File: config.mk
export PLATFORM = asap7
export DESIGN_NAME = fu_alu_pipe
export DESIGN_NICKNAME = d
export VERILOG_FILES = /design/src/rtl/sys_defs.sv /design/src/rtl/alu_core.sv /design/src/rtl/fu_alu_pipe.sv
export SDC_FILE = /design/constraint.sdc
export NUM_CORES = 2
export LEC_CHECK = 0
export ABC_CLOCK_PERIOD_IN_PS = 1705
export BUFFER_PORTS_ARGS = -buffer_cell BUFx4_ASAP7_75t_R
export CORE_MARGIN = 1
export CORE_UTILIZATION = 40
export CORNER = BC
export CTS_CLUSTER_DIAMETER = 25
export DETAILED_ROUTE_END_ITERATION = 10
export GPL_ROUTABILITY_DRIVEN = 0
export PLACE_DENSITY_LB_ADDON = 0.2
export SLEW_MARGIN = 0
export SYNTH_ARGS = -nofsm -noshare
export SYNTH_HDL_FRONTEND = slang
export SYNTH_SLANG_ARGS = --single-unit
File: constraint.sdc
# times in ps, capacitances in fF
create_clock -name clock -period 1705 [get_ports clock]
set_clock_uncertainty 20 [all_clocks]
set_input_delay 341 -clock clock [delete_from_list [all_inputs] [get_ports clock]]
set_output_delay 341 -clock clock [all_outputs]
set_load 10 [all_outputs]
File: src/rtl/sys_defs.sv
// rtl/sys_defs.sv - shared ALU function encoding and width constants
package sys_defs;

    localparam int SYS_XLEN  = 32;
    localparam int SYS_TAG_W = 6;

    typedef enum logic [3:0] {
        ALU_ADD  = 4'd0,
        ALU_SUB  = 4'd1,
        ALU_AND  = 4'd2,
        ALU_OR   = 4'd3,
        ALU_XOR  = 4'd4,
        ALU_SLT  = 4'd5,
        ALU_SLTU = 4'd6,
        ALU_SLL  = 4'd7,
        ALU_SRL  = 4'd8,
        ALU_SRA  = 4'd9
    } ALU_FUNC;

endpackage

File: src/rtl/alu_core.sv
// rtl/alu_core.sv - combinational integer ALU datapath
module alu_core
    import sys_defs::*;
#(
    parameter int XLEN = SYS_XLEN
) (
    input  logic [XLEN-1:0] opa,
    input  logic [XLEN-1:0] opb,
    input  ALU_FUNC         func,
    output logic [XLEN-1:0] result
);

    localparam int SH_W = $clog2(XLEN);

    logic [SH_W-1:0] shamt;

    assign shamt = opb[SH_W-1:0];

    always_comb begin
        result = '0;
        unique case (func)
            ALU_ADD:  result = opa + opb;
            ALU_SUB:  result = opa - opb;
            ALU_AND:  result = opa & opb;
            ALU_OR:   result = opa | opb;
            ALU_XOR:  result = opa ^ opb;
            ALU_SLT:  result = {{(XLEN-1){1'b0}}, ($signed(opa) < $signed(opb))};
            ALU_SLTU: result = {{(XLEN-1){1'b0}}, (opa < opb)};
            ALU_SLL:  result = opa << shamt;
            ALU_SRL:  result = opa >> shamt;
            ALU_SRA:  result = $unsigned($signed(opa) >>> shamt);
            default:  result = '0;
        endcase
    end

endmodule

File: src/rtl/fu_alu_pipe.sv
// rtl/fu_alu_pipe.sv - ALU functional unit: reservation buffer, CDB wakeup, result pipeline
// Optional FU_ALU_PIPE_STATS_EN adds saturating issue/stall counters.
module fu_alu_pipe
    import sys_defs::*;
#(
    parameter int XLEN  = SYS_XLEN,
    parameter int DEPTH = 4,
    parameter int TAG_W = SYS_TAG_W,
    parameter int LAT   = 1
) (
    input  logic             clock,
    input  logic             reset,
    input  logic             in_valid,
    output logic             in_ready,
    input  ALU_FUNC          in_func,
    input  logic [XLEN-1:0]  in_opa,
    input  logic [XLEN-1:0]  in_opb,
    input  logic             in_opa_rdy,
    input  logic             in_opb_rdy,
    input  logic [TAG_W-1:0] in_opa_tag,
    input  logic [TAG_W-1:0] in_opb_tag,
    input  logic [TAG_W-1:0] in_dest_tag,
    input  logic             cdb_valid,
    input  logic [TAG_W-1:0] cdb_tag,
    input  logic [XLEN-1:0]  cdb_value,
    input  logic             squash,
    output logic             out_valid,
    input  logic             out_ready,
    output logic [TAG_W-1:0] out_tag,
    output logic [XLEN-1:0]  out_result
`ifdef FU_ALU_PIPE_STATS_EN
   ,output logic [31:0]      stat_issued,
    output logic [31:0]      stat_stall
`endif
);

    localparam int IDX_W = $clog2(DEPTH);

    logic [DEPTH-1:0] busy_q, busy_d;
    logic [DEPTH-1:0] opa_rdy_q, opa_rdy_d;
    logic [DEPTH-1:0] opb_rdy_q, opb_rdy_d;
    ALU_FUNC          func_q [DEPTH];
    ALU_FUNC          func_d [DEPTH];
    logic [XLEN-1:0]  opa_q [DEPTH];
    logic [XLEN-1:0]  opa_d [DEPTH];
    logic [XLEN-1:0]  opb_q [DEPTH];
    logic [XLEN-1:0]  opb_d [DEPTH];
    logic [TAG_W-1:0] opa_tag_q [DEPTH];
    logic [TAG_W-1:0] opa_tag_d [DEPTH];
    logic [TAG_W-1:0] opb_tag_q [DEPTH];
    logic [TAG_W-1:0] opb_tag_d [DEPTH];
    logic [TAG_W-1:0] dest_q [DEPTH];
    logic [TAG_W-1:0] dest_d [DEPTH];

    logic [LAT-1:0]   st_valid_q, st_valid_d;
    logic [XLEN-1:0]  st_result_q [LAT];
    logic [XLEN-1:0]  st_result_d [LAT];
    logic [TAG_W-1:0] st_tag_q [LAT];
    logic [TAG_W-1:0] st_tag_d [LAT];

    logic             free_found;
    logic [IDX_W-1:0] alloc_idx;
    logic             sel_found;
    logic [IDX_W-1:0] sel_idx;
    logic             accept;
    logic             advance;
    logic             issue_go;
    logic [XLEN-1:0]  alu_result;
    logic             in_opa_hit;
    logic             in_opb_hit;

    // Priority encoders: descending loop leaves the lowest matching index.
    always_comb begin
        free_found = 1'b0;
        alloc_idx  = '0;
        sel_found  = 1'b0;
        sel_idx    = '0;
        for (int i = DEPTH - 1; i >= 0; i--) begin
            if (!busy_q[i]) begin
                free_found = 1'b1;
                alloc_idx  = IDX_W'(i);
            end
            if (busy_q[i] && opa_rdy_q[i] && opb_rdy_q[i]) begin
                sel_found = 1'b1;
                sel_idx   = IDX_W'(i);
            end
        end
    end

    assign in_ready   = free_found;
    assign accept     = in_valid && free_found;
    assign advance    = !(out_valid && !out_ready);
    assign issue_go   = sel_found && advance && !squash;
    assign in_opa_hit = cdb_valid && (cdb_tag == in_opa_tag);
    assign in_opb_hit = cdb_valid && (cdb_tag == in_opb_tag);

    alu_core #(
        .XLEN(XLEN)
    ) u_alu_core (
        .opa   (opa_q[sel_idx]),
        .opb   (opb_q[sel_idx]),
        .func  (func_q[sel_idx]),
        .result(alu_result)
    );

    always_comb begin
        busy_d    = busy_q;
        opa_rdy_d = opa_rdy_q;
        opb_rdy_d = opb_rdy_q;
        for (int i = 0; i < DEPTH; i++) begin
            func_d[i]    = func_q[i];
            opa_d[i]     = opa_q[i];
            opb_d[i]     = opb_q[i];
            opa_tag_d[i] = opa_tag_q[i];
            opb_tag_d[i] = opb_tag_q[i];
            dest_d[i]    = dest_q[i];

            if (busy_q[i] && !opa_rdy_q[i] && cdb_valid && (cdb_tag == opa_tag_q[i])) begin
                opa_d[i]     = cdb_value;
                opa_rdy_d[i] = 1'b1;
            end
            if (busy_q[i] && !opb_rdy_q[i] && cdb_valid && (cdb_tag == opb_tag_q[i])) begin
                opb_d[i]     = cdb_value;
                opb_rdy_d[i] = 1'b1;
            end
            if (issue_go && (sel_idx == IDX_W'(i))) begin
                busy_d[i] = 1'b0;
            end
            // Allocation only targets a free slot, so it never collides with issue.
            if (accept && (alloc_idx == IDX_W'(i))) begin
                busy_d[i]    = 1'b1;
                func_d[i]    = in_func;
                opa_tag_d[i] = in_opa_tag;
                opb_tag_d[i] = in_opb_tag;
                dest_d[i]    = in_dest_tag;
                opa_rdy_d[i] = in_opa_rdy || in_opa_hit;
                opb_rdy_d[i] = in_opb_rdy || in_opb_hit;
                opa_d[i]     = in_opa_rdy ? in_opa : cdb_value;
                opb_d[i]     = in_opb_rdy ? in_opb : cdb_value;
            end
        end
        if (squash) begin
            busy_d = '0;
        end
    end

    always_comb begin
        st_valid_d = st_valid_q;
        for (int s = 0; s < LAT; s++) begin
            st_result_d[s] = st_result_q[s];
            st_tag_d[s]    = st_tag_q[s];
        end
        if (advance) begin
            st_valid_d[0] = issue_go;
            if (issue_go) begin
                st_result_d[0] = alu_result;
                st_tag_d[0]    = dest_q[sel_idx];
            end
            for (int s = 1; s < LAT; s++) begin
                st_valid_d[s] = st_valid_q[s-1];
                if (st_valid_q[s-1]) begin
                    st_result_d[s] = st_result_q[s-1];
                    st_tag_d[s]    = st_tag_q[s-1];
                end
            end
        end
        if (squash) begin
            st_valid_d = '0;
        end
    end

    always_ff @(posedge clock or posedge reset) begin
        if (reset) begin
            busy_q     <= '0;
            opa_rdy_q  <= '0;
            opb_rdy_q  <= '0;
            st_valid_q <= '0;
            for (int i = 0; i < DEPTH; i++) begin
                func_q[i]    <= ALU_ADD;
                opa_q[i]     <= '0;
                opb_q[i]     <= '0;
                opa_tag_q[i] <= '0;
                opb_tag_q[i] <= '0;
                dest_q[i]    <= '0;
            end
            for (int s = 0; s < LAT; s++) begin
                st_result_q[s] <= '0;
                st_tag_q[s]    <= '0;
            end
        end else begin
            busy_q     <= busy_d;
            opa_rdy_q  <= opa_rdy_d;
            opb_rdy_q  <= opb_rdy_d;
            st_valid_q <= st_valid_d;
            for (int i = 0; i < DEPTH; i++) begin
                func_q[i]    <= func_d[i];
                opa_q[i]     <= opa_d[i];
                opb_q[i]     <= opb_d[i];
                opa_tag_q[i] <= opa_tag_d[i];
                opb_tag_q[i] <= opb_tag_d[i];
                dest_q[i]    <= dest_d[i];
            end
            for (int s = 0; s < LAT; s++) begin
                st_result_q[s] <= st_result_d[s];
                st_tag_q[s]    <= st_tag_d[s];
            end
        end
    end

    assign out_valid  = st_valid_q[LAT-1];
    assign out_tag    = st_tag_q[LAT-1];
    assign out_result = st_result_q[LAT-1];

`ifdef FU_ALU_PIPE_STATS_EN
    logic [31:0] stat_issued_q, stat_issued_d;
    logic [31:0] stat_stall_q, stat_stall_d;

    // Counters survive squash; they only saturate or reset.
    always_comb begin
        stat_issued_d = stat_issued_q;
        stat_stall_d  = stat_stall_q;
        if (issue_go && (stat_issued_q != '1)) begin
            stat_issued_d = stat_issued_q + 32'd1;
        end
        if (!advance && (stat_stall_q != '1)) begin
            stat_stall_d = stat_stall_q + 32'd1;
        end
    end

    always_ff @(posedge clock or posedge reset) begin
        if (reset) begin
            stat_issued_q <= '0;
            stat_stall_q  <= '0;
        end else begin
            stat_issued_q <= stat_issued_d;
            stat_stall_q  <= stat_stall_d;
        end
    end

    assign stat_issued = stat_issued_q;
    assign stat_stall  = stat_stall_q;
`endif

endmodule

File: asap7_excerpts/config.mk
# From asap7/config.mk (excerpt)
# The design's config.mk overrides what is set with ?=.
export DONT_USE_CELLS          = *x1p*_ASAP7* *xp*_ASAP7*
export DONT_USE_CELLS          += SDF* ICG*
export IO_PLACER_H             ?= M4
export IO_PLACER_V             ?= M5
export MIN_ROUTING_LAYER       ?= M2
export MIN_CLK_ROUTING_LAYER   ?= M4
export MAX_ROUTING_LAYER       ?= M7
File: asap7_excerpts/tech.lef
# From asap7/lef/asap7_tech_1x_201209.lef (excerpt)
LAYER M2
  TYPE ROUTING ;
  DIRECTION HORIZONTAL ;
  WIDTH 0.018 ;
  PITCH 0.045 0.036 ;
END M2
LAYER M3
  TYPE ROUTING ;
  DIRECTION VERTICAL ;
  PITCH 0.036 ;
  WIDTH 0.018 ;
END M3
LAYER M4
  TYPE ROUTING ;
  DIRECTION HORIZONTAL ;
  PITCH 0.048 ;
  WIDTH 0.024 ;
END M4
LAYER M5
  TYPE ROUTING ;
  DIRECTION VERTICAL ;
  PITCH 0.048 ;
  WIDTH 0.024 ;
END M5
LAYER M6
  TYPE ROUTING ;
  DIRECTION HORIZONTAL ;
  PITCH 0.064 ;
  WIDTH 0.032 ;
END M6
LAYER M7
  TYPE ROUTING ;
  DIRECTION VERTICAL ;
  PITCH 0.064 ;
  WIDTH 0.032 ;
  TYPE ROUTING ;
  DIRECTION VERTICAL ;
END M7
# From asap7/lef/asap7sc7p5t_28_R_1x_220121a.lef (excerpt)
SITE asap7sc7p5t
  CLASS CORE ;
  SIZE 0.054 BY 0.270 ;
END asap7sc7p5t
File: asap7_excerpts/setRC.tcl
# From asap7/setRC.tcl (excerpt)
# Resistance in kohm and capacitance in fF, per um of wire. Final timing uses extracted values instead.
set_layer_rc -layer M2 -resistance 4.62311E-02 -capacitance 1.84542E-01
set_layer_rc -layer M3 -resistance 3.63251E-02 -capacitance 1.53955E-01
set_layer_rc -layer M4 -resistance 2.03083E-02 -capacitance 1.89434E-01
set_layer_rc -layer M5 -resistance 1.93005E-02 -capacitance 1.71593E-01
set_layer_rc -layer M6 -resistance 1.18619E-02 -capacitance 1.76146E-01
set_layer_rc -layer M7 -resistance 1.25311E-02 -capacitance 1.47030E-01
set_wire_rc -signal -resistance 3.23151E-02 -capacitance 1.73323E-01
set_wire_rc -clock -resistance 5.13971E-02 -capacitance 1.44549E-01
File: asap7_excerpts/cells.lib
/* Parts of the Liberty data used for synthesis and timing (excerpt, values as in the source). It
   holds, for a selection of cell families, the type with the most instances after synthesis. Some
   cells of the worst setup path after layout are included. Some of that path's arcs have their
   delay table, in full. All files have the units and conditions of the first. Other cells,
   attributes and tables are omitted. */
/* asap7/lib/NLDM/asap7sc7p5t_AO_RVT_FF_nldm_211120.lib.gz */
library (asap7sc7p5t_AO_RVT_FF_nldm_211120) {
  delay_model : table_lookup;
  capacitive_load_unit (1,ff);
  leakage_power_unit : "1pW";
  time_unit : "1ps";
  voltage_unit : "1V";
  nom_temperature : 0;
  nom_voltage : 0.77;
  operating_conditions (PVT_0P77V_0C) {
    process : 1;
    temperature : 0;
    voltage : 0.77;
  }
  cell (AO222x2_ASAP7_75t_R) {
    area : 0.17496;
    leakage_power () {
      value : 140.366;
    }
    pin (Y) {
      direction : output;
      function : "(A1 * A2) + (B1 * B2) + (C1 * C2)";
      max_capacitance : 92.16;
    }
    pin (A1) {
      direction : input;
      capacitance : 0.612009;
      rise_capacitance : 0.604263;
      fall_capacitance : 0.612009;
    }
    pin (A2) {
      direction : input;
      capacitance : 0.577875;
      rise_capacitance : 0.577875;
      fall_capacitance : 0.577731;
    }
    pin (B1) {
      direction : input;
      capacitance : 0.608173;
      rise_capacitance : 0.601094;
      fall_capacitance : 0.608173;
    }
    pin (B2) {
      direction : input;
      capacitance : 0.561761;
      rise_capacitance : 0.561761;
      fall_capacitance : 0.56087;
    }
    pin (C1) {
      direction : input;
      capacitance : 0.652363;
      rise_capacitance : 0.652363;
      fall_capacitance : 0.652259;
    }
    pin (C2) {
      direction : input;
      capacitance : 0.609353;
      rise_capacitance : 0.609353;
      fall_capacitance : 0.602179;
    }
  }
}
/* asap7/lib/NLDM/asap7sc7p5t_INVBUF_RVT_FF_nldm_220122.lib.gz */
library (asap7sc7p5t_INVBUF_RVT_FF_nldm_211120) {
  cell (BUFx2_ASAP7_75t_R) {
    area : 0.0729;
    leakage_power () {
      value : 86.9786;
    }
    pin (Y) {
      direction : output;
      function : "A";
      max_capacitance : 92.16;
    }
    pin (A) {
      direction : input;
      capacitance : 0.577042;
      rise_capacitance : 0.577042;
      fall_capacitance : 0.576706;
    }
  }
  cell (INVx1_ASAP7_75t_R) {
    area : 0.04374;
    leakage_power () {
      value : 32.6162;
    }
    pin (Y) {
      direction : output;
      function : "!A";
      max_capacitance : 46.08;
    }
    pin (A) {
      direction : input;
      capacitance : 0.683716;
      rise_capacitance : 0.683678;
      fall_capacitance : 0.683716;
    }
  }
}
/* asap7/lib/NLDM/asap7sc7p5t_OA_RVT_FF_nldm_211120.lib.gz */
library (asap7sc7p5t_OA_RVT_FF_nldm_211120) {
  cell (OA21x2_ASAP7_75t_R) {
    area : 0.10206;
    leakage_power () {
      value : 118.393;
    }
    pin (Y) {
      direction : output;
      function : "(A1 * B) + (A2 * B)";
      max_capacitance : 92.16;
    }
    pin (A1) {
      direction : input;
      capacitance : 0.618357;
      rise_capacitance : 0.61012;
      fall_capacitance : 0.618357;
    }
    pin (A2) {
      direction : input;
      capacitance : 0.64849;
      rise_capacitance : 0.64849;
      fall_capacitance : 0.648421;
    }
    pin (B) {
      direction : input;
      capacitance : 0.636321;
      rise_capacitance : 0.636321;
      fall_capacitance : 0.629252;
    }
  }
}
/* asap7/lib/NLDM/asap7sc7p5t_SIMPLE_RVT_FF_nldm_211120.lib.gz */
library (asap7sc7p5t_SIMPLE_RVT_FF_nldm_250407) {
  lu_table_template (delay_template_7x7) {
    variable_1 : input_net_transition;
    variable_2 : total_output_net_capacitance;
  }
  cell (OR3x2_ASAP7_75t_R) {
    area : 0.10206;
    pin (Y) {
      direction : output;
      function : "(A) + (B) + (C)";
      max_capacitance : 92.16;
      timing () {
        related_pin : "A";
        timing_sense : positive_unate;
        timing_type : combinational;
        cell_fall (delay_template_7x7) {
          index_1 ("5, 10, 20, 40, 80, 160, 320");
          index_2 ("1.44, 2.88, 5.76, 11.52, 23.04, 46.08, 92.16");
          values ( \
            "22.7368, 25.6574, 30.3851, 38.3175, 52.4881, 79.5631, 133.181", \
            "23.9562, 26.8677, 31.597, 39.5291, 53.6926, 80.7688, 134.41", \
            "26.8068, 29.7121, 34.4338, 42.3575, 56.557, 83.638, 137.268", \
            "32.2855, 35.246, 39.9826, 47.9098, 62.1098, 89.1965, 142.821", \
            "40.2805, 43.2826, 48.1743, 56.2906, 70.7073, 97.8667, 151.453", \
            "52.152, 55.3652, 60.4281, 68.5809, 82.9737, 110.359, 164.051", \
            "70.3984, 73.9392, 79.4132, 87.9408, 102.48, 129.606, 183.379" \
          );
        }
      }
    }
    pin (A) {
      direction : input;
      capacitance : 0.654571;
      rise_capacitance : 0.654571;
      fall_capacitance : 0.653536;
    }
    pin (B) {
      direction : input;
      capacitance : 0.613134;
      rise_capacitance : 0.601292;
      fall_capacitance : 0.613134;
    }
    pin (C) {
      direction : input;
      capacitance : 0.643408;
      rise_capacitance : 0.630368;
      fall_capacitance : 0.643408;
    }
  }
}
/* asap7/lib/NLDM/asap7sc7p5t_SEQ_RVT_FF_nldm_220123.lib */
library (asap7sc7p5t_SEQ_RVT_FF_nldm_220123) {
  lu_table_template (delay_template_7x7) {
    variable_1 : input_net_transition;
    variable_2 : total_output_net_capacitance;
  }
  cell (DFFASRHQNx1_ASAP7_75t_R) {
    area : 0.37908;
    leakage_power () {
      value : 190.671;
    }
    pin (QN) {
      direction : output;
      function : "IQN";
      max_capacitance : 46.08;
      timing () {
        related_pin : "CLK";
        timing_sense : non_unate;
        timing_type : rising_edge;
        cell_rise (delay_template_7x7) {
          index_1 ("5, 10, 20, 40, 80, 160, 320");
          index_2 ("0.72, 1.44, 2.88, 5.76, 11.52, 23.04, 46.08");
          values ( \
            "36.9439, 40.4758, 46.3054, 55.9834, 72.4464, 103.23, 163.707", \
            "38.459, 42.001, 47.8334, 57.5094, 74.0094, 104.727, 165.441", \
            "41.1668, 44.7092, 50.5411, 60.2201, 76.7139, 107.432, 168.159", \
            "45.1073, 48.6359, 54.4694, 64.1477, 80.6348, 111.372, 172.001", \
            "50.24, 53.786, 59.6159, 69.2883, 85.7843, 116.456, 177.253", \
            "56.9003, 60.432, 66.263, 75.9417, 92.3965, 123.158, 183.723", \
            "64.9872, 68.507, 74.3301, 83.9773, 100.474, 131.281, 191.669" \
          );
        }
      }
    }
    pin (CLK) {
      direction : input;
      capacitance : 0.503152;
      rise_capacitance : 0.503152;
      fall_capacitance : 0.502958;
    }
    pin (D) {
      direction : input;
      capacitance : 0.623429;
      rise_capacitance : 0.623429;
      fall_capacitance : 0.620511;
    }
    pin (RESETN) {
      direction : input;
      capacitance : 0.802909;
      rise_capacitance : 0.802909;
      fall_capacitance : 0.800303;
    }
    pin (SETN) {
      direction : input;
      capacitance : 1.16446;
      rise_capacitance : 1.16211;
      fall_capacitance : 1.16446;
    }
    ff (IQN,IQNN) {
      clear : "!SETN";
      clocked_on : "CLK";
      next_state : "!D";
      preset : "!RESETN";
    }
  }
}
# [Word-level counts from Yosys, hierarchy flattened]
# Index checks and enable logic that the tools add are counted.
[word_totals] word_cells=227 ff_bits=395 inputBits=132 output_inout_bits=40
[classes] shift=3 n_lt_le_gt_ge=3 mux=74 eq_ne=26 bitwise_logic=5 n_reduce_logical=75 add_sub_neg=2
[op_table] cell="$mux W32" n=22
[op_table] cell="$pmux W32 S10" n=1
[op_table] cell="$bmux W32 S2" n=2
[op_table] cell="$lt A32 B32 Y1" n=2
[op_table] cell="$eq A6 B6 Y1" n=10
[op_table] cell="$logic_and A1 B1 Y1" n=46
[op_table] cell="$mux W1" n=34
[op_table] cell="$add A32 B32 Y32" n=1
[op_table] cell="$and A32 B32 Y32" n=1
[op_table] cell="$or A32 B32 Y32" n=1
[op_table] cell="$shl A32 B5 Y32" n=1
[op_table] cell="$shr A32 B5 Y32" n=1
[op_table] cell="$sshr A32 B5 Y32" n=1
[op_table] cell="$sub A32 B32 Y32" n=1
[op_table] cell="$xor A32 B32 Y32" n=1
[op_table] cell="$eq A4 B3 Y1 const B" n=4
[op_table] cell="$mux W2" n=8
[op_table] cell="$reduce_bool A2 Y1" n=8
[op_table] cell="$bmux W6 S2" n=1
[op_table] cell="$mux W4" n=3
[op_table] cell="$mux W6" n=2
[op_table] cell="$reduce_bool A3 Y1" n=4
[op_table] cell="$logic_not A1 Y1" n=11
[op_table] cell="$bmux W4 S2" n=1
[op_table] cell="13 further kinds" n=21

# [Logic depth before layout (Yosys ltp)]
[depth] depth_word=12 mapped_depth=20 ltp_nobuf=16

# [By module]
# From an unflattened synthesis, not the netlist that was laid out.
[hier_totals] cells_unflattened=3848 area_unflattened_um2=492.746
[modules_own_cells] mod="fu_alu_pipe" n_inst=1 area_each_um2=343.315 cells_per_inst=2368
[modules_own_cells] mod="alu_core" n_inst=1 area_each_um2=149.430 cells_per_inst=1480

# [Worst setup path after synthesis]
# OpenSTA, ideal clock, no wires.
[synth_path] path_kind="in2reg" startpoint="in cdb_tag[4]" endpoint="reg opb_q[32] (netlist name)" arrival_ps=518.0 setup_time_ps=14.8 cell_stages=7 path_slack_ps=1152.3 cell_sequence="BUFx2 > XOR2x2 > AND5x1 > AND4x1 > AO21x1 > BUFx2 > AO222x2"
[synth_via] elab_chain_len=3
[synth_lines] element="from (decl)" line_no="fu_alu_pipe.sv:24" text="input logic [TAG_W-1:0] cdb_tag,"
[synth_lines] element="$eq A6 B6 Y1" line_no="fu_alu_pipe.sv:122" text="if (busy_q[i] && !opb_rdy_q[i] && cdb_valid && (cdb_tag == opb_tag_q[i])) begin"
[synth_lines] element="$logic_and A1 B1 Y1" line_no="fu_alu_pipe.sv:122"
[synth_lines] element="$reduce_bool A2 Y1 (no line)"
[synth_lines] element="to (signal, indexed assignment)" line_no="fu_alu_pipe.sv:198" text="opb_q[i] <= opb_d[i];"
[synth_lines] element="to (decl)" line_no="fu_alu_pipe.sv:46" text="logic [XLEN-1:0] opb_q [DEPTH];"
# Every way passes these cells.
# A chain may end at the register's enable or synchronous reset.

# [Worst setup path after layout]
[layout_path] startpoint="reg busy_q[0]" endpoint="reg st_result_q, in the netlist out_result[28]"
[layout_via] elab_chain_len=9 elab_cells_between_ends=36 classes_between="2 x add/sub; 9 x eq/ne; 3 x shift; 12 x mux; 4 x bitwise; 6 x reduce/logical"
[layout_lines] element="from (decl)" line_no="fu_alu_pipe.sv:39" text="logic [DEPTH-1:0] busy_q, busy_d;"
[layout_lines] element="from (signal assigned)" line_no="fu_alu_pipe.sv:191" text="busy_q <= busy_d;"
[layout_lines] element="$logic_and A1 B1 Y1 (*) (2 in series)" line_no="fu_alu_pipe.sv:83" text="if (busy_q[i] && opa_rdy_q[i] && opb_rdy_q[i]) begin"
[layout_lines] element="$mux W2" line_no="fu_alu_pipe.sv:83"
[layout_lines] element="$not A2 Y3 (implied by the code)" line_no="fu_alu_pipe.sv:100, fu_alu_pipe.sv:101, fu_alu_pipe.sv:102"
[layout_lines] element="$bmux W32 S2, or another cell as far along" line_no="fu_alu_pipe.sv:100" text=".opa (opa_q[sel_idx]),"
[layout_lines] element="$mux W32 (implied by the code), or another cell as far along (2 in series)" line_no="fu_alu_pipe.sv:100"
[layout_lines] element="$sub A32 B32 Y32, or another cell as far along" line_no="alu_core.sv:23" text="ALU_SUB: result = opa - opb;"
[layout_lines] element="$pmux W32 S10" line_no="alu_core.sv:21" text="unique case (func)"
[layout_lines] element="to (signal, indexed assignment)" line_no="fu_alu_pipe.sv:204" text="st_result_q[s] <= st_result_d[s];"
[layout_lines] element="to (decl)" line_no="fu_alu_pipe.sv:56" text="logic [XLEN-1:0] st_result_q [LAT];"
# Mark *: on every way between the ends. The rest lies on a longest branch, timed or not. The select of a mux whose other input is x is not followed.

# [The excerpt's cells in the synthesized netlist]
[synth_cells_by_type] cell_type="DFFASRHQNx1" n=395 area_um2=149.737
[synth_cells_by_type] cell_type="INVx1" n=356 area_um2=15.571
[synth_cells_by_type] cell_type="AO222x2" n=265 area_um2=46.364
[synth_cells_by_type] cell_type="BUFx2" n=265 area_um2=19.318
[synth_cells_by_type] cell_type="OA21x2" n=261 area_um2=26.638
[synth_cells_by_type] cell_type="OR3x2" n=1 area_um2=0.102
[synth_cells_by_type] cell_type="types not in the excerpt (45)" n=1813 area_um2=201.408
[synth_cells_by_type] cell_type="all cells" n=3356 area_um2=459.139

# [Cell delays on the worst setup path of the routed design]
# Loads are pin plus wire capacitance. Wire resistance can move a delay away from a plain table lookup.
[layout_launch] path_kind="reg2reg" launch_clock_arrival_ps=80.6
[layout_arcs] cell_type="DFFASRHQNx1" arc="CLK to QN" edge_in_out="rise to rise" input_wire_delay_ps=0.0 input_transition_ps=13.4 fanout=14 load_cap_fF=11.64 cell_delay_ps=74.8
[layout_arcs] cell_type="NOR3x1" arc="C to Y" edge_in_out="rise to fall" input_wire_delay_ps=0.7 input_transition_ps=79.6 fanout=27 load_cap_fF=26.55 cell_delay_ps=91.5
[layout_arcs] cell_type="OR3x2" arc="A to Y" edge_in_out="fall to fall" input_wire_delay_ps=4.3 input_transition_ps=156.0 fanout=23 load_cap_fF=22.75 cell_delay_ps=79.4
[layout_arcs] cell_type="AO221x2" arc="B1 to Y" edge_in_out="fall to fall" input_wire_delay_ps=4.7 input_transition_ps=71.0 fanout=16 load_cap_fF=12.26 cell_delay_ps=54.4
[layout_arcs] cell_type="AND2x4" arc="A to Y" edge_in_out="fall to fall" input_wire_delay_ps=1.9 input_transition_ps=41.6 fanout=54 load_cap_fF=49.96 cell_delay_ps=38.5
[layout_arcs] cell_type="INVx3" arc="A to Y" edge_in_out="fall to rise" input_wire_delay_ps=3.8 input_transition_ps=77.6 fanout=28 load_cap_fF=23.13 cell_delay_ps=44.2
[layout_arcs] cell_type="BUFx3" arc="A to Y" edge_in_out="rise to rise" input_wire_delay_ps=1.1 input_transition_ps=65.7 fanout=60 load_cap_fF=52.30 cell_delay_ps=43.4
[layout_arcs] cell_type="FAx1" arc="CI to CON" edge_in_out="rise to fall" input_wire_delay_ps=44.2 input_transition_ps=174.7 fanout=1 load_cap_fF=0.89 cell_delay_ps=32.5
[layout_arcs] cell_type="INVx1" arc="A to Y" edge_in_out="fall to rise" input_wire_delay_ps=0.1 input_transition_ps=47.8 fanout=2 load_cap_fF=2.02 cell_delay_ps=18.9
[layout_arcs] cell_type="MAJx2" arc="A to Y" edge_in_out="rise to rise" input_wire_delay_ps=0.3 input_transition_ps=23.9 fanout=2 load_cap_fF=1.84 cell_delay_ps=22.5
[layout_arcs] cell_type="OA211x2" arc="A2 to Y" edge_in_out="rise to rise" input_wire_delay_ps=0.1 input_transition_ps=11.9 fanout=2 load_cap_fF=2.21 cell_delay_ps=22.0
[layout_arcs] cell_type="OA211x2" arc="A2 to Y" edge_in_out="rise to rise" input_wire_delay_ps=0.4 input_transition_ps=13.1 fanout=3 load_cap_fF=3.94 cell_delay_ps=25.5
[layout_arcs] cell_type="AOI211x1" arc="A1 to Y" edge_in_out="rise to fall" input_wire_delay_ps=0.3 input_transition_ps=18.5 fanout=3 load_cap_fF=3.47 cell_delay_ps=25.0
[layout_arcs] cell_type="OA31x2" arc="A1 to Y" edge_in_out="fall to fall" input_wire_delay_ps=0.4 input_transition_ps=41.1 fanout=3 load_cap_fF=3.26 cell_delay_ps=25.1
[layout_arcs] cell_type="OR4x1" arc="B to Y" edge_in_out="fall to fall" input_wire_delay_ps=0.8 input_transition_ps=15.2 fanout=2 load_cap_fF=2.06 cell_delay_ps=30.6
[layout_arcs] cell_type="AND3x1" arc="C to Y" edge_in_out="fall to fall" input_wire_delay_ps=0.2 input_transition_ps=17.4 fanout=1 load_cap_fF=0.72 cell_delay_ps=15.2
[layout_arcs] cell_type="OR4x1" arc="D to Y" edge_in_out="fall to fall" input_wire_delay_ps=0.1 input_transition_ps=8.2 fanout=1 load_cap_fF=0.67 cell_delay_ps=25.8
[layout_arcs] cell_type="OA211x2" arc="C to Y" edge_in_out="fall to fall" input_wire_delay_ps=0.1 input_transition_ps=9.6 fanout=1 load_cap_fF=0.68 cell_delay_ps=27.0
[layout_capture] arrival_ps=840.1 required_ps=1754.3 path_slack_ps=914.2

==> results by group <==
Global route
  – Pin count of the biggest net entering global routing: 116
  – Total grt overflow: 0
  – Total GRT Usage: 0.144
  – First-pass GRT wire length: ~22 mm
  – Number of global-route vias before repair: between 30,000 and 40,000

Power and ir drop
  – NetSw: around 720 uW
  – Pint: 1.01 mW
  – Sw Share: 0.416
  – Leakage: between 200 and 300 nW
  – Clock share of power: 0.164
  – Flop pwr share: 0.269
  – PwrDens: between 3000 and 4000 nW/um^2
  – Max IR drop VDD: between 1000 and 1500 uV
  – Portion of total power attributed to combinational logic: 0.566
  – Design Power: 1.73 mW

Synth
  – Mapped cell area: approximately 460 sq um
  – Count of cell types in the netlist: approximately 50
  – #FFs+latches synth: ~400
  – Synth area leaders: DFFASRHQNx1 (33%), AO222x2 (10%), OA21x2 (5.8%)
  – Yosys warns: 1
  – Simple-gate share of the synthesized area: 0.170
  – Adder-Cell Fraction of Synth Area: 0.0155
  – Share of the synthesized area in the top cell type: 0.326
  – XOR/XNOR share of the synthesized area: 0.0479
  – Largest family of logic cells by synthesized area: compound AO/OA/AOI/OAI gates
  – Top FF cell, synth: DFFASRHQNx1
  – Post-Syn Area per Cell: roughly 0.14 sq um
  – Sequential fraction of the synthesis area: 0.326
  – Yosys top cell by area: DFFASRHQNx1
  – Post-synthesis compound-gate area fraction: 0.360
  – Synthesized instance count: ~3,400
  – Asr flop ratio synth: 1.00

Worst setup path
  – Worst path max stage delay: roughly 90 ps
  – RR Startpoint: busy_q[0]$_DFFE_PP0P_
  – CP most frequent cell: OA211x2
  – Worst Path Max Fanout: 60
  – Setup Crit Path Kind: register to register
  – Startpoint types: register
  – Cells along the critical path: NOR3x1 > OR3x2 > AO221x2 > AND2x4 > INVx3 > BUFx3 > FAx1 > INVx1 > MAJx2 > OA211x2 > OA211x2 > AOI211x1 > OA31x2 > OR4x1 > AND3x1 > OR4x1 > OA211x2
  – Reg2reg setup slack: 914 ps
  – Arr. time, crit path: about 840 ps
  – CP required: ~1800 ps
  – Reg-to-Reg End: out_result[28]$_DFFE_PP0P_
  – CP max-delay cell: NOR3x1
  – Crit. End Element: register
  – Worst reg-to-reg path cell count: 17

Finish
  – Antenna Cells: 0
  – Final core utilization: 0.435
  – Share of cells above drive strength 1: 0.381
  – Layout area overhead: 7.98%
  – Final Net Count: 3,842
  – # fillers: 5,817

CTS
  – Total CTS buffers: 24
  – Post-CTS setup buffer count: 0
  – Clk slew on worst S/H paths: 13 ps
  – CTS resizes: 0
  – Worst-Skew Late Latency: between 80 and 90 ps
  – Number of hold buffers added after CTS: 0
  – Clk sinks: about 400
  – H-tree lvl count: 1
  – Clock buffer depth: 3
  – CTS root buf: BUFx8
  – CTS tree: built

Hold path
  – Tightest Hold Check Type: register to register
  – Hold Crit Depth: 1
  – HP Start: out_result[13]$_DFFE_PP0P_
  – Hold Crit Endpoint: out_result[13]$_DFFE_PP0P_

Routing
  – Drt first pass iters: 5
  – Total routed wirelength: 16.0 mm
  – Vias post-DR: between 30,000 and 40,000
  – Initial drt markers: between 1,000 and 1,500
  – WL/cell: around 4.0 um
  – Via/cell ratio: 9.74
  – DRT antenna net count: 0
  – DRC violations left: 0

Timing
  – Final Hold Slack: about 18 ps
  – Unrepaired setup endpoints after global routing: no
  – FMAX: between 1000 and 1500 MHz
  – Pins Over Slew Limit: 0
  – Setup_tns: 0 ps
  – Slew @ Worst Pin: 296 ps
  – Final setup violation count: 0
  – Slew HR: 0.0758
  – Crit path time final: a little under 800 ps
  – Tcrit/Tclk final: 0.464
  – Final Hold Viols: 0

Place
  – # port buffers: 171
  – Detailed Place HPWL: around 11 mm

Die
  – Core Area: around 1100 sq um
  – Starting density of the core: 0.402
  – IO Pins: approximately 170
  – Die ar.: 1290 sq um
  – Site Rows: 125
  – Die span in x: roughly 36 um
  – Die H: around 36 um

Job
  – Max cap viols: 0

Run status
  – Outcome: finished clean
-- power by group through the flow --
stage	Sequential (mW)	Combinational (mW)	Clock [mW]
2_1_floorplan	0.472	0.819	0
3_3_place_gp	0.472	0.966	0
3_5_place_dp	0.472	0.968	0
4_1_cts	0.466	0.969	0.286
5_1_grt	0.471	1.01	0.296
6_report	0.467	0.982	0.285
-- metal layers --
layer / up-vias / track usage / wire length, um
M1: 12900 / - / -
M2: 22500 / 0.355 / 5860
M3: 3697 / 0.276 / 7380
M4: 264 / 0.0591 / 2530
M5: 2 / 0.0151 / 280
M6: 0 / 0 / 1
M7: - / 0 / 0
-- metrics by stage --
| stage | instances | area, sq um | setup slack [ps] |
|---|---|---|---|
| global placement | 3995 | 486 | 959 |
| CTS | 4036 | 496 | 938 |
| detailed placement | 3995 | 486 | 951 |
| floorplan | 3750 | 476 | 586 |
| global route | 4036 | 496 | 901 |
| finish | 4036 | 496 | 914 |
-- kinds of logic after synthesis --
logic type / Yosys count
xor gates and xnor gates: 137
and+or+nand+nor: 860
adders and majority gates: 53
DFF: 395
AOI/OAI and AO/OA: 1273
buffers and inverters: 637
other: 1
-- synth_stat cells, types with 6 or more instances --
| library cell | count |
|---|---|
| DFFASRHQNx1 | 395 |
| INVx1 | 356 |
| AO222x2 | 265 |
| BUFx2 | 265 |
| OA21x2 | 261 |
| NAND2x1 | 225 |
| AO21x1 | 196 |
| AND2x2 | 168 |
| OA211x2 | 154 |
| AND3x1 | 110 |
| OR3x1 | 100 |
| XNOR2x2 | 82 |
| NOR2x1 | 79 |
| AO221x1 | 74 |
| OAI21x1 | 62 |
| OR2x2 | 62 |
| AOI21x1 | 56 |
| XOR2x2 | 54 |
| AO32x1 | 53 |
| MAJx2 | 51 |
| OR4x1 | 40 |
| AND4x1 | 38 |
| AOI22x1 | 37 |
| AO22x1 | 18 |
| OA31x2 | 18 |
| AOI211x1 | 17 |
| AOI221x1 | 17 |
| AO211x2 | 16 |
| NOR3x1 | 10 |
| OA22x2 | 10 |
| AND5x1 | 9 |
| OR5x1 | 8 |
| BUFx3 | 7 |
| BUFx6f | 6 |
| OAI22x1 | 6 |
-- flip-flops by register name, summed over array words and instances, names as in the netlist, 6 cells and up --
register	cells
opb_q	128
out_result	32
out_tag	6
opa_q	128
opa_tag_q	24
func_q	16
dest_q	24
opb_tag_q	24
-- cells in the final DEF (no fill, tap or decap), types with 79 or more instances in the layout --
master and count:
AO222x2 265, AND2x2 168, OA211x2 154, NAND2x1 225, INVx1 355, AO21x1 195
DFFASRHQNx1 395, AND3x1 110, OR3x1 100, TIEHIx1 395, NOR2x1 79, BUFx4 171
OA21x2 261, XNOR2x2 82
-- worst max-delay path, delay by kind of cell (launching register included) --
family	cells	cell delay [ps]
buffers and inverters	3	107
AO/OA/AOI/OAI	6	179
AND/OR/NAND/NOR	6	281
flip-flops	1	75
adder cells (fa/ha/maj)	2	55
-- worst max path at each step --
| stage | startpoint | to | slack, ps | depth (start not counted) |
|---|---|---|---|---|
| after CTS | busy_q[0]$_DFFE_PP0P_ | out_result[28]$_DFFE_PP0P_ | 938 | 17 |
| after global routing | busy_q[0]$_DFFE_PP0P_ | out_result[28]$_DFFE_PP0P_ | 901 | 17 |
| after floorplan | reset | busy_q[0]$_DFFE_PP0P_ | 586 | 1 |
| after global placement | busy_q[0]$_DFFE_PP0P_ | out_result[28]$_DFFE_PP0P_ | 959 | 17 |
| final | busy_q[0]$_DFFE_PP0P_ | out_result[28]$_DFFE_PP0P_ | 914 | 17 |
| after detailed placement | busy_q[0]$_DFFE_PP0P_ | out_result[28]$_DFFE_PP0P_ | 951 | 17 |
-- cell type report --
class / instances / area, sq um / share of cell area
well taps: 313 / 9.13 / 0.0184
multi-input cells: 2323 / 273 / 0.550
inverters: 358 / 15.7 / 0.0317
repair buffers: 211 / 21.1 / 0.0425
tie cells: 395 / 17.3 / 0.0348
clock buffers: 36 / 8.76 / 0.0177
clock inverters: 5 / 1.20 / 0.00241
flip-flops and latches: 395 / 150 / 0.302
No activity file was read; power rests on OpenSTA's default activity.
